### config.mk
export PLATFORM = asap7
export DESIGN_NAME = fft_seq_ctrl
export DESIGN_NICKNAME = d
export VERILOG_FILES = /design/src/rtl/fft_seq_ctrl.sv
export SDC_FILE = /design/constraint.sdc
export NUM_CORES = 1
export LEC_CHECK = 0
export BUFFER_PORTS_ARGS = -buffer_cell BUFx4_ASAP7_75t_R
export CORE_MARGIN = 1.5
export CORE_UTILIZATION = 47
export CORNER = BC
export DETAILED_ROUTE_END_ITERATION = 6
export PLACE_DENSITY = 0.78
export SETUP_SLACK_MARGIN = 20.0
export SKIP_LAST_GASP = 1
export SYNTH_ARGS = -nofsm -noshare
export SYNTH_HDL_FRONTEND = slang
export SYNTH_SLANG_ARGS = --single-unit
### constraint.sdc
# times in ps, capacitances in fF
create_clock -name clk -period 180 [get_ports clk]
set_clock_uncertainty 15 [all_clocks]
set_input_delay 9 -clock clk [delete_from_list [all_inputs] [get_ports clk]]
set_output_delay 9 -clock clk [all_outputs]
set_load 0.5 [all_outputs]
### src/rtl/fft_seq_ctrl.sv
// fft_seq_ctrl: ordered sample loading, fixed-latency FFT wait, snapshot strobe and result readout sequencing
module fft_seq_ctrl #(
  parameter int N_SAMPLES   = 4,
  parameter int IDX_W       = 2,
  parameter int FFT_LATENCY = 2
) (
  input  logic                 clk,
  input  logic                 rst,
  input  logic                 ena,
  input  logic                 load_pulse,
  input  logic [IDX_W-1:0]     load_addr,
  input  logic                 output_pulse,
  output logic                 wr_en,
  output logic [N_SAMPLES-1:0] wr_sel,
  output logic                 snap_en,
  output logic                 busy,
  output logic                 done,
  output logic [IDX_W-1:0]     rd_idx,
  output logic                 rd_oe,
  output logic [1:0]           state,
  output logic                 err_seq
);
  localparam int LAT_W = $clog2(FFT_LATENCY + 1);
  localparam logic [IDX_W-1:0] LAST = IDX_W'(N_SAMPLES - 1);
  typedef enum logic [1:0] {IDLE, LOAD, COMPUTE, READOUT} state_t;
  state_t state_q, state_d;
  logic [IDX_W-1:0] exp_q, exp_d, rd_q, rd_d;
  logic [LAT_W-1:0] lat_q, lat_d;
  logic snap_q, snap_d, err_q, err_d, busy_q, done_q, oe_q, acc;
  always_comb begin
    acc     = ena & load_pulse & (load_addr == exp_q) & (state_q != COMPUTE);
    state_d = state_q;
    exp_d   = exp_q;
    rd_d    = rd_q;
    lat_d   = lat_q;
    snap_d  = snap_q;
    err_d   = err_q | (ena & load_pulse & ~acc);
    if (ena) begin
      // registered strobe lands in the cycle where lat_q has reached zero
      snap_d = (state_q == COMPUTE) && (lat_q == LAT_W'(1));
      if (acc) begin
        state_d = (load_addr == LAST) ? COMPUTE : LOAD;
        exp_d   = exp_q + IDX_W'(1);
        lat_d   = LAT_W'(FFT_LATENCY);
        rd_d    = '0;
      end else if (state_q == COMPUTE) begin
        lat_d   = (lat_q != '0) ? lat_q - LAT_W'(1) : lat_q;
        state_d = (lat_q == '0) ? READOUT : COMPUTE;
        rd_d    = '0;
      end else if (state_q == READOUT && output_pulse) begin
        rd_d    = rd_q + IDX_W'(1);
        state_d = (rd_q == LAST) ? IDLE : READOUT;
      end
    end
  end
  always_ff @(posedge clk) begin
    if (rst) begin
      state_q <= IDLE;
      exp_q   <= '0;
      rd_q    <= '0;
      lat_q   <= '0;
      snap_q  <= 1'b0;
      err_q   <= 1'b0;
      busy_q  <= 1'b0;
      done_q  <= 1'b0;
      oe_q    <= 1'b0;
    end else begin
      state_q <= state_d;
      exp_q   <= exp_d;
      rd_q    <= rd_d;
      lat_q   <= lat_d;
      snap_q  <= snap_d;
      err_q   <= err_d;
      busy_q  <= state_d == COMPUTE;
      done_q  <= state_d == READOUT;
      oe_q    <= state_d == READOUT;
    end
  end
  assign wr_en   = acc;
  assign wr_sel  = acc ? N_SAMPLES'(1) << load_addr : '0;
  assign snap_en = snap_q & ena;
  assign busy    = busy_q;
  assign done    = done_q;
  assign rd_oe   = oe_q;
  assign rd_idx  = rd_q;
  assign state   = state_q;
  assign err_seq = err_q;
endmodule
==> results.json, run 1 <==
{
  "crit_fanout": 5,
  "m4_length_um": 35,
  "wl_um": 267,
  "drt_iter0_drc": 31,
  "setup_ws_ps": -7.95,
  "num_vias": 1040,
  "grt_pass1_wl_um": 394,
  "max_cap_viol_count": 0,
  "dp.cells": 143,
  "grt_pass1_vias": 908,
  "rows": 17,
  "relSlewSlack": 0.888,
  "fin_nets": 142,
  "timing.fmax_mhz": 5320,
  "yosysSeqAreaShare": 0.326,
  "dr_wl_m3_um": 126,
  "synthesis.instances": 87,
  "root_buffer": "BUFx2",
  "n_fill_cell": 86,
  "stdcell_count": 168,
  "antenna_left": 0,
  "path_clk_slew_ps": 19,
  "setup_violations": 5,
  "coreArea_um2": 21.8,
  "hold_ws_ps": 5.43,
  "die_y_um": 7.78,
  "initial_utilization": 0.492,
  "firstDrtPassIters": 2,
  "violations": "setup timing",
  "outcome": "finished, violations left",
  "layout-drive-gt1-share": 0.507,
  "drt-m2-wl_um": 93,
  "end_kind": "output port",
  "dieWidth_um": 7.78,
  "gr-usage-all-layers": 0.0519,
  "numClockSinks": 12,
  "syn_nets": 94,
  "synth_area_um2": 10.7,
  "path_cells": "INVx6 > BUFx6f > AOI21x1 > AND5x1 > BUFx4f",
  "fin_tns_setup_ps": -25.8,
  "ir_worst_vdd_uv": 7780,
  "stdcell_area_um2": 16.5,
  "cpPeakStageDelay_ps": 51,
  "yosysUniqueCellTypes": 28,
  "postPlaceCellArea_um2": 14.0,
  "grt_max_degree": 10,
  "slowest_stage": "DFFHQNx2",
  "routabilityCongestion": 0.514,
  "diodes": 0,
  "ios": 21,
  "h-tree-depth": 1,
  "cts_tree": "built",
  "fin_crit_sh": 1.04,
  "dp_slack_ps": 11.0,
  "synth_seq_cells": 12,
  "wire_per_inst_um": 1.59,
  "syn_avg_cell_area_um2": 0.123,
  "numCtsBuffers": 3,
  "rsz0062_at_grt": "true",
  "hold_viol_final": 0,
  "setup.worst_path.class": "flop to output port",
  "arrival_ps": 164,
  "finalMaxSlewViolations": 0,
  "place_hpwl_um": 176,
  "p_leak_nw": 11.0,
  "avgViaCountPerCell": 6.19,
  "finalWorstPathRequiredPeriod_ps": 188,
  "start_kind": "flop",
  "worst_pin_slew_ps": 35.8,
  "insertion_delay_ps": 31,
  "remaining_drc_errors": 0,
  "dieArea_um2": 60.5,
  "layout_common_cells": "INVx1 (15), BUFx4 (15), BUFx3 (15), DFFHQNx1 (11), BUFx2 (9)",
  "grt_remaining_overflow": 0,
  "ys_warn_count": 1,
  "hold_path.class": "input pin to flop",
  "syn_to_final_growth_pct": 53.7,
  "portBuffers": 20,
  "p_per_area_nw_per_um2": 14900,
  "cp.required_ps": 156,
  "clockBufferDepth": 2
}
==> cells by family after synthesis <==
logic type	share of synthesized area
buffers and inverters	0.105
AOI/OAI and AO/OA	0.298
and+or+nand+nor	0.240
xor gates and xnor gates	0.0312
DFF	0.326
==> per-layer routing <==
layer  share of wire  track usage
M2              0.35        0.105
M3              0.47        0.103
M4              0.13       0.0243
M5             0.041       0.0205
M6                 0            0
M7                 0            0
==> worst max-delay path, delay by kind of cell, from the launching register on <==
kind | cells | cell delay, ps
compound gates | 1 | 15
buf+inv | 3 | 33
flops | 1 | 51
simple gates | 1 | 32
==> registers in the layout, summed over array words and instances (netlist names) <==
register / flops
exp_q: 2
lat_q: 2
rd_idx: 2
state: 2
busy: 1
err_seq: 1
rd_oe: 1
snap_q: 1
==> synth_stat cells (all sizes together) <==
cell,count,area share
AND2,4,0.033
XNOR2,1,0.016
DFFHQN,12,0.33
OR3,1,0.0082
INV,18,0.080
NOR2,5,0.041
OR5,2,0.022
AO31,1,0.022
XOR2,1,0.015
AOI221,2,0.038
AOI22,1,0.014
AO221,2,0.027
OA211,2,0.022
AND5,2,0.022
NAND2,5,0.046
AO21,6,0.049
AND3,5,0.041
AOI21,5,0.054
AO32,1,0.011
AND4,2,0.020
AOI211,2,0.033
OA21,3,0.029
BUF,3,0.024
OR2,1,0.0082
==> per-stage QoR <==
stage / total power, mW / util
CTS: 0.236 / 0.717
floorplan: 0.142 / -
global route: 0.250 / 0.756
detailed placement: 0.159 / 0.640
global placement: 0.159 / 0.640
finish: 0.245 / 0.756
==> layout make-up <==
type / count / area, um^2 / area share
Tap cell: 34 / 0.991 / 0.0601
Clock buffer: 4 / 0.335 / 0.0203
Multi-Input combinational cell: 54 / 6.11 / 0.370
Sequential cell: 12 / 3.51 / 0.213
Inverter: 18 / 0.889 / 0.0539
Timing Repair Buffer: 46 / 4.65 / 0.282
==> report_power, final <==
part           leakage, nW  total [mW]  switching, mW  internal (mW)
registers             2.01       0.108        0.00325          0.105
logic                 8.75      0.0634         0.0288         0.0346
clock network        0.217      0.0738         0.0380         0.0358
==> final timing paths <==
| path | start | to | slack, ps | cells past startpoint |
|---|---|---|---|---|
| setup / recovery | state[1] | wr_sel[2] | -8 | 5 |
| hold / removal | ena | err_seq | 5 | 4 |
| setup reg to reg | state[1] | rd_idx[1] | -7 | 7 |
| hold reg to reg | err_seq | err_seq | 23 | 1 |
==> repair_timing <==
action                     4_1_cts  5_1_grt
pin swaps                        6       10
hold endpoints to repair        12        0
setup buffers                    8        7
gates resized for setup          9        8
setup endpoints to repair        8       16
hold buffers                     6        0
No activity file was read; power rests on OpenSTA's default activity.
==> run 2: changes to the inputs <==
--- a/config.mk
+++ b/config.mk
@@ -7,10 +7,11 @@
 export LEC_CHECK = 0
 export BUFFER_PORTS_ARGS = -buffer_cell BUFx4_ASAP7_75t_R
 export CORE_MARGIN = 1.5
-export CORE_UTILIZATION = 47
+export CORE_UTILIZATION = 52
 export CORNER = BC
 export DETAILED_ROUTE_END_ITERATION = 6
-export PLACE_DENSITY = 0.78
+export MAX_ROUTING_LAYER = M5
+export PLACE_DENSITY = 0.82
 export SETUP_SLACK_MARGIN = 20.0
 export SKIP_LAST_GASP = 1
 export SYNTH_ARGS = -nofsm -noshare
==> constraint.sdc (replaced) <==
# times in ps, capacitances in fF
create_clock -name clk -period 190 [get_ports clk]
set_clock_uncertainty 15 [all_clocks]
set_input_delay 9.5 -clock clk [delete_from_list [all_inputs] [get_ports clk]]
set_output_delay 9.5 -clock clk [all_outputs]
set_load 0.5 [all_outputs]
==> run 2 against run 1 <==
The flow now finishes without violations. Wire length increased by 8.6%. Total power is 10% lower. Highest routed layer unchanged. Critical path depth down 1. Die area decreased by 6.0%. Register-to-register slack improved by 13 ps. Sequential cell count stayed put. Sequential share of layout area rose by 0.27 points. Non-clock buffer count fell by 3. Largest cell class unchanged. Sequential power down 6%. Via count fell by 3.2%. First-iteration DRC count down 26%. Cell count decreased by 3.0%.
==> results.json, run 2 (synthesized netlist as in run 1, its figures left out) <==
{
  "relSlewSlack": 0.840,
  "portBuffers": 20,
  "cpPeakStageDelay_ps": 52,
  "slowest_stage": "DFFHQNx2",
  "grt_pass1_wl_um": 473,
  "layout_common_cells": "BUFx4 (15), INVx1 (14), BUFx3 (12), DFFHQNx1 (11), BUFx2 (10)",
  "timing.fmax_mhz": 5410,
  "dieArea_um2": 56.9,
  "path_clk_slew_ps": 18,
  "grt.busiest_layer": "M3",
  "layout-drive-gt1-share": 0.534,
  "remaining_drc_errors": 0,
  "ir_worst_vdd_uv": 6860,
  "grtUsagem3": 0.131,
  "p_per_area_nw_per_um2": 13500,
  "use_m2": 0.131,
  "finalWorstPathRequiredPeriod_ps": 185,
  "cts_tree": "built",
  "grt_remaining_overflow": 0,
  "ios": 21,
  "insertion_delay_ps": 30,
  "max_cap_viol_count": 0,
  "final_core_util": 0.841,
  "drt_iter0_drc": 23,
  "grt_pass1_vias": 966,
  "setup_ws_ps": 5.10,
  "m4_usage": 0.0266,
  "path_buf_inv": 2,
  "diodes": 0,
  "hold_viol_final": 0,
  "routabilityCongestion": 0.578,
  "setup_violations": 0,
  "path_cells": "INVx6 > AOI211x1 > AND3x1 > BUFx4f",
  "coreArea_um2": 19.4,
  "numCtsBuffers": 3,
  "start_kind": "flop",
  "finalMaxSlewViolations": 0,
  "fin_tns_setup_ps": 0,
  "p_leak_nw": 11.3,
  "root_buffer": "BUFx2",
  "dieWidth_um": 7.54,
  "fin_nets": 139,
  "avgViaCountPerCell": 6.18,
  "rows": 16,
  "arrival_ps": 160,
  "wire_per_inst_um": 1.78,
  "clockBufferDepth": 2,
  "stdcell_area_um2": 16.3,
  "initial_utilization": 0.554,
  "numClockSinks": 12,
  "r2r_slack_ps": 6,
  "worst_pin_slew_ps": 51.1,
  "gr-usage-all-layers": 0.0839,
  "dp_slack_ps": -4.30,
  "rsz0062_at_grt": "true",
  "setup.worst_path.class": "flop to output port",
  "h-tree-depth": 1,
  "end_kind": "output port",
  "hold_path.class": "input pin to flop",
  "critPathTopFamily": "flip-flops",
  "firstDrtPassIters": 2,
  "n_fill_cell": 78,
  "syn_to_final_growth_pct": 51.8,
  "antenna_left": 0,
  "postPlaceCellArea_um2": 13.5,
  "grt_max_degree": 9,
  "crit_fanout": 4,
  "cp.required_ps": 166,
  "final_common_cell": "BUFx4",
  "wl_um": 290,
  "outcome": "complete, no violations",
  "fin_crit_sh": 0.973,
  "place_hpwl_um": 176,
  "die_y_um": 7.54,
  "num_vias": 1007
}
run 2: cell count changes in the layout (fill, tap and decap cells not counted), sizes merged:
cell,change
BUF,-3
run 2: layout make-up:
cell class	instances	area, um^2	share of cell area
multi-input cells	54	6.31	0.388
flip-flops and latches	12	3.51	0.216
repair buffers	43	4.33	0.266
well taps	32	0.933	0.0573
clock buffers	4	0.292	0.0179
inverters	18	0.904	0.0555
run 2: per-stage QoR:
step           instances  hold slack [ps]  total power [mW]
2_1_floorplan         87             7.91             0.135
3_3_place_gp         137             10.7             0.148
3_5_place_dp         137             11.0             0.148
4_1_cts              161             8.43             0.217
5_1_grt              163             10.1             0.225
6_report             163             9.33             0.220
run 2: final timing paths:
| check | startpoint | endpoint | cells past startpoint |
|---|---|---|---|
| worst max-delay path | state[1] | wr_sel[1] | 4 |
| worst min-delay path | ena | busy | 5 |
| worst max register to register | state[1] | rd_idx[1] | 6 |
| worst min register to register | err_seq | err_seq | 1 |
run 2: worst min-delay path, stage by stage:
cell    delay (ps)
BUFx2           10
BUFx4           20
NOR2x1           9
NOR2x1           7
OA21x2          11
run 2: metal layers:
| layer | wire length (um) | up-vias | share of wire |
|---|---|---|---|
| M1 | - | 388 | - |
| M2 | 106 | 518 | 0.37 |
| M3 | 141 | 85 | 0.49 |
| M4 | 28 | 16 | 0.097 |
| M5 | 14 | 0 | 0.048 |
| M6 | 0 | 0 | 0 |
| M7 | 0 | - | 0 |
run 2: power by group:
part	total, mW	switching (mW)	internal [mW]
Clock	0.0606	0.0326	0.0280
Combinational	0.0573	0.0275	0.0298
Sequential	0.102	0.00315	0.0993
run 2: what timing repair did:
action,CTS,global route
gates cloned,0,0
setup buffers,14,2
setup endpoints to repair,14,12
pin swaps,11,10
hold buffers,6,0
resized for setup,14,5
endpoints found under the hold margin,12,0
==> run 3: changes to the inputs <==
--- a/config.mk
+++ b/config.mk
@@ -5,13 +5,13 @@
 export SDC_FILE = /design/constraint.sdc
 export NUM_CORES = 1
 export LEC_CHECK = 0
-export BUFFER_PORTS_ARGS = -buffer_cell BUFx4_ASAP7_75t_R
+export BUFFER_PORTS_ARGS = -buffer_cell BUFx2_ASAP7_75t_R
 export CORE_MARGIN = 1.5
-export CORE_UTILIZATION = 52
+export CORE_UTILIZATION = 55
 export CORNER = BC
+export CTS_BUF_LIST = BUFx8_ASAP7_75t_R
 export DETAILED_ROUTE_END_ITERATION = 6
-export MAX_ROUTING_LAYER = M5
-export PLACE_DENSITY = 0.82
+export PLACE_DENSITY = 0.86
 export SETUP_SLACK_MARGIN = 20.0
 export SKIP_LAST_GASP = 1
 export SYNTH_ARGS = -nofsm -noshare
==> run 3 against run 2 <==
Final area down 4.8%. Sequential power about the same. Die area down 3.3%. Combinational power down 10%. Global-route usage down 1.6 points. Total power up 30%. Register-to-register slack better by 9.5 ps. Sequential share of layout area up 1.1 points. Sequential cell count unchanged. Count of clock-buffer cells in the layout unchanged. Largest cell class unchanged.
==> results.json, run 3 (synthesized netlist as in run 1, its figures left out) <==
{
  "numClockSinks": 12,
  "antenna_left": 0,
  "diodes": 0,
  "combPwrFrac": 0.180,
  "ios": 21,
  "power.internal_mw": 0.220,
  "wl_um": 302,
  "finalMaxSlewViolations": 0,
  "rsz0062_at_grt": "true",
  "numCtsBuffers": 3,
  "firstDrtPassIters": 2,
  "path_clk_slew_ps": 9,
  "r2r_slack_ps": 15,
  "initial_utilization": 0.606,
  "ir_worst_vdd_uv": 7950,
  "worst_pin_slew_ps": 38.6,
  "remaining_drc_errors": 0,
  "start_kind": "flop",
  "hold_path.class": "input pin to flop",
  "use_m2": 0.135,
  "place_hpwl_um": 175,
  "clockBufferDepth": 2,
  "coreArea_um2": 17.7,
  "p_switching_mw": 0.0667,
  "cts_tree": "built",
  "power.total_mw": 0.286,
  "die_y_um": 7.42,
  "outcome": "complete, no violations",
  "num_vias": 1044,
  "syn_to_final_growth_pct": 44.4,
  "end_kind": "output port",
  "drt_iter0_drc": 23,
  "relSlewSlack": 0.879,
  "timing.fmax_mhz": 5350,
  "grt_pass1_vias": 936,
  "portBuffers": 20,
  "root_buffer": "BUFx8",
  "m4_usage": 0.0304,
  "gr-usage-all-layers": 0.0678,
  "dieArea_um2": 55.0,
  "wire_per_inst_um": 1.90,
  "fin_nets": 137,
  "grt_pass1_wl_um": 480,
  "pwr-share-clk": 0.459,
  "crit_fanout": 2,
  "avgViaCountPerCell": 6.57,
  "seqPwrFrac": 0.361,
  "finalWorstPathRequiredPeriod_ps": 187,
  "setup_ws_ps": 3.06,
  "rows": 15,
  "dieWidth_um": 7.42,
  "setup_violations": 0,
  "grt_remaining_overflow": 0,
  "fin_crit_sh": 0.984,
  "final_common_cell": "BUFx2",
  "switching_share": 0.233,
  "grtUsagem3": 0.149,
  "n_fill_cell": 66,
  "p_per_area_nw_per_um2": 18500,
  "grt.busiest_layer": "M3",
  "dp_slack_ps": 13.8,
  "grt_max_degree": 9,
  "layout_common_cells": "BUFx2 (21), BUFx3 (19), INVx1 (15), DFFHQNx1 (11), AO21x1 (6)",
  "h-tree-depth": 1,
  "cp.required_ps": 166,
  "routabilityCongestion": 0.546,
  "max_cap_viol_count": 0,
  "insertion_delay_ps": 33,
  "p_leak_nw": 10.0,
  "hold_viol_final": 0,
  "arrival_ps": 162,
  "setup.worst_path.class": "flop to output port",
  "layout-drive-gt1-share": 0.496
}
run 3: stage by stage:
stage	utilization	cell area (um^2)	TNS (ps)	hold slack [ps]	std cells
after floorplan	-	10.7	0	7.91	87
after global placement	0.733	13.0	0	10.7	136
after detailed placement	0.733	13.0	0	10.9	136
after CTS	0.866	15.3	0	1.74	158
after global routing	0.875	15.5	-0.355	6.16	159
final	0.875	15.5	0	5.41	159
run 3: per-layer routing:
layer | wire [um] | vias to the layer above
M3 | 150 | 103
M7 | 0 | -
M5 | 7 | 0
M1 | - | 385
M6 | 0 | 0
M4 | 42 | 17
M2 | 101 | 539
run 3: final timing paths:
path | startpoint | depth (start not counted) | endpoint
hold / removal | output_pulse | 5 | rd_idx[0]
setup / recovery | exp_q[1] | 5 | wr_sel[1]
hold reg to reg | err_seq | 1 | err_seq
setup reg to reg | exp_q[1] | 6 | rd_idx[1]
run 3: cell type report:
cell class / count / area [um^2] / area share
Sequential cell: 12 / 3.51 / 0.227
Inverter: 18 / 0.889 / 0.0574
Multi-Input combinational cell: 54 / 6.18 / 0.399
Clock buffer: 4 / 0.700 / 0.0452
Tap cell: 30 / 0.875 / 0.0564
Timing Repair Buffer: 41 / 3.34 / 0.215
run 3: what timing repair did:
item                                    CTS  global route
endpoints found under the setup margin    7            10
hold endpoints to repair                 12             0
setup buffers                            12             1
pin swaps                                 7             6
hold buffers                              6             0
resized for setup                         8             3
run 3: power groups by stage:
stage	clock, mW	sequential [mW]	combinational (mW)
6_report	0.132	0.103	0.0514
5_1_grt	0.135	0.103	0.0530
4_1_cts	0.131	0.103	0.0491
3_5_place_dp	0	0.106	0.0394
3_3_place_gp	0	0.106	0.0390
2_1_floorplan	0	0.106	0.0290
run 3: critical path: stages, from the launching register on:
cell and delay (ps):
DFFHQNx1 42, XNOR2x1 21, AOI211x1 17, BUFx3 18
AND3x1 18, BUFx3 12
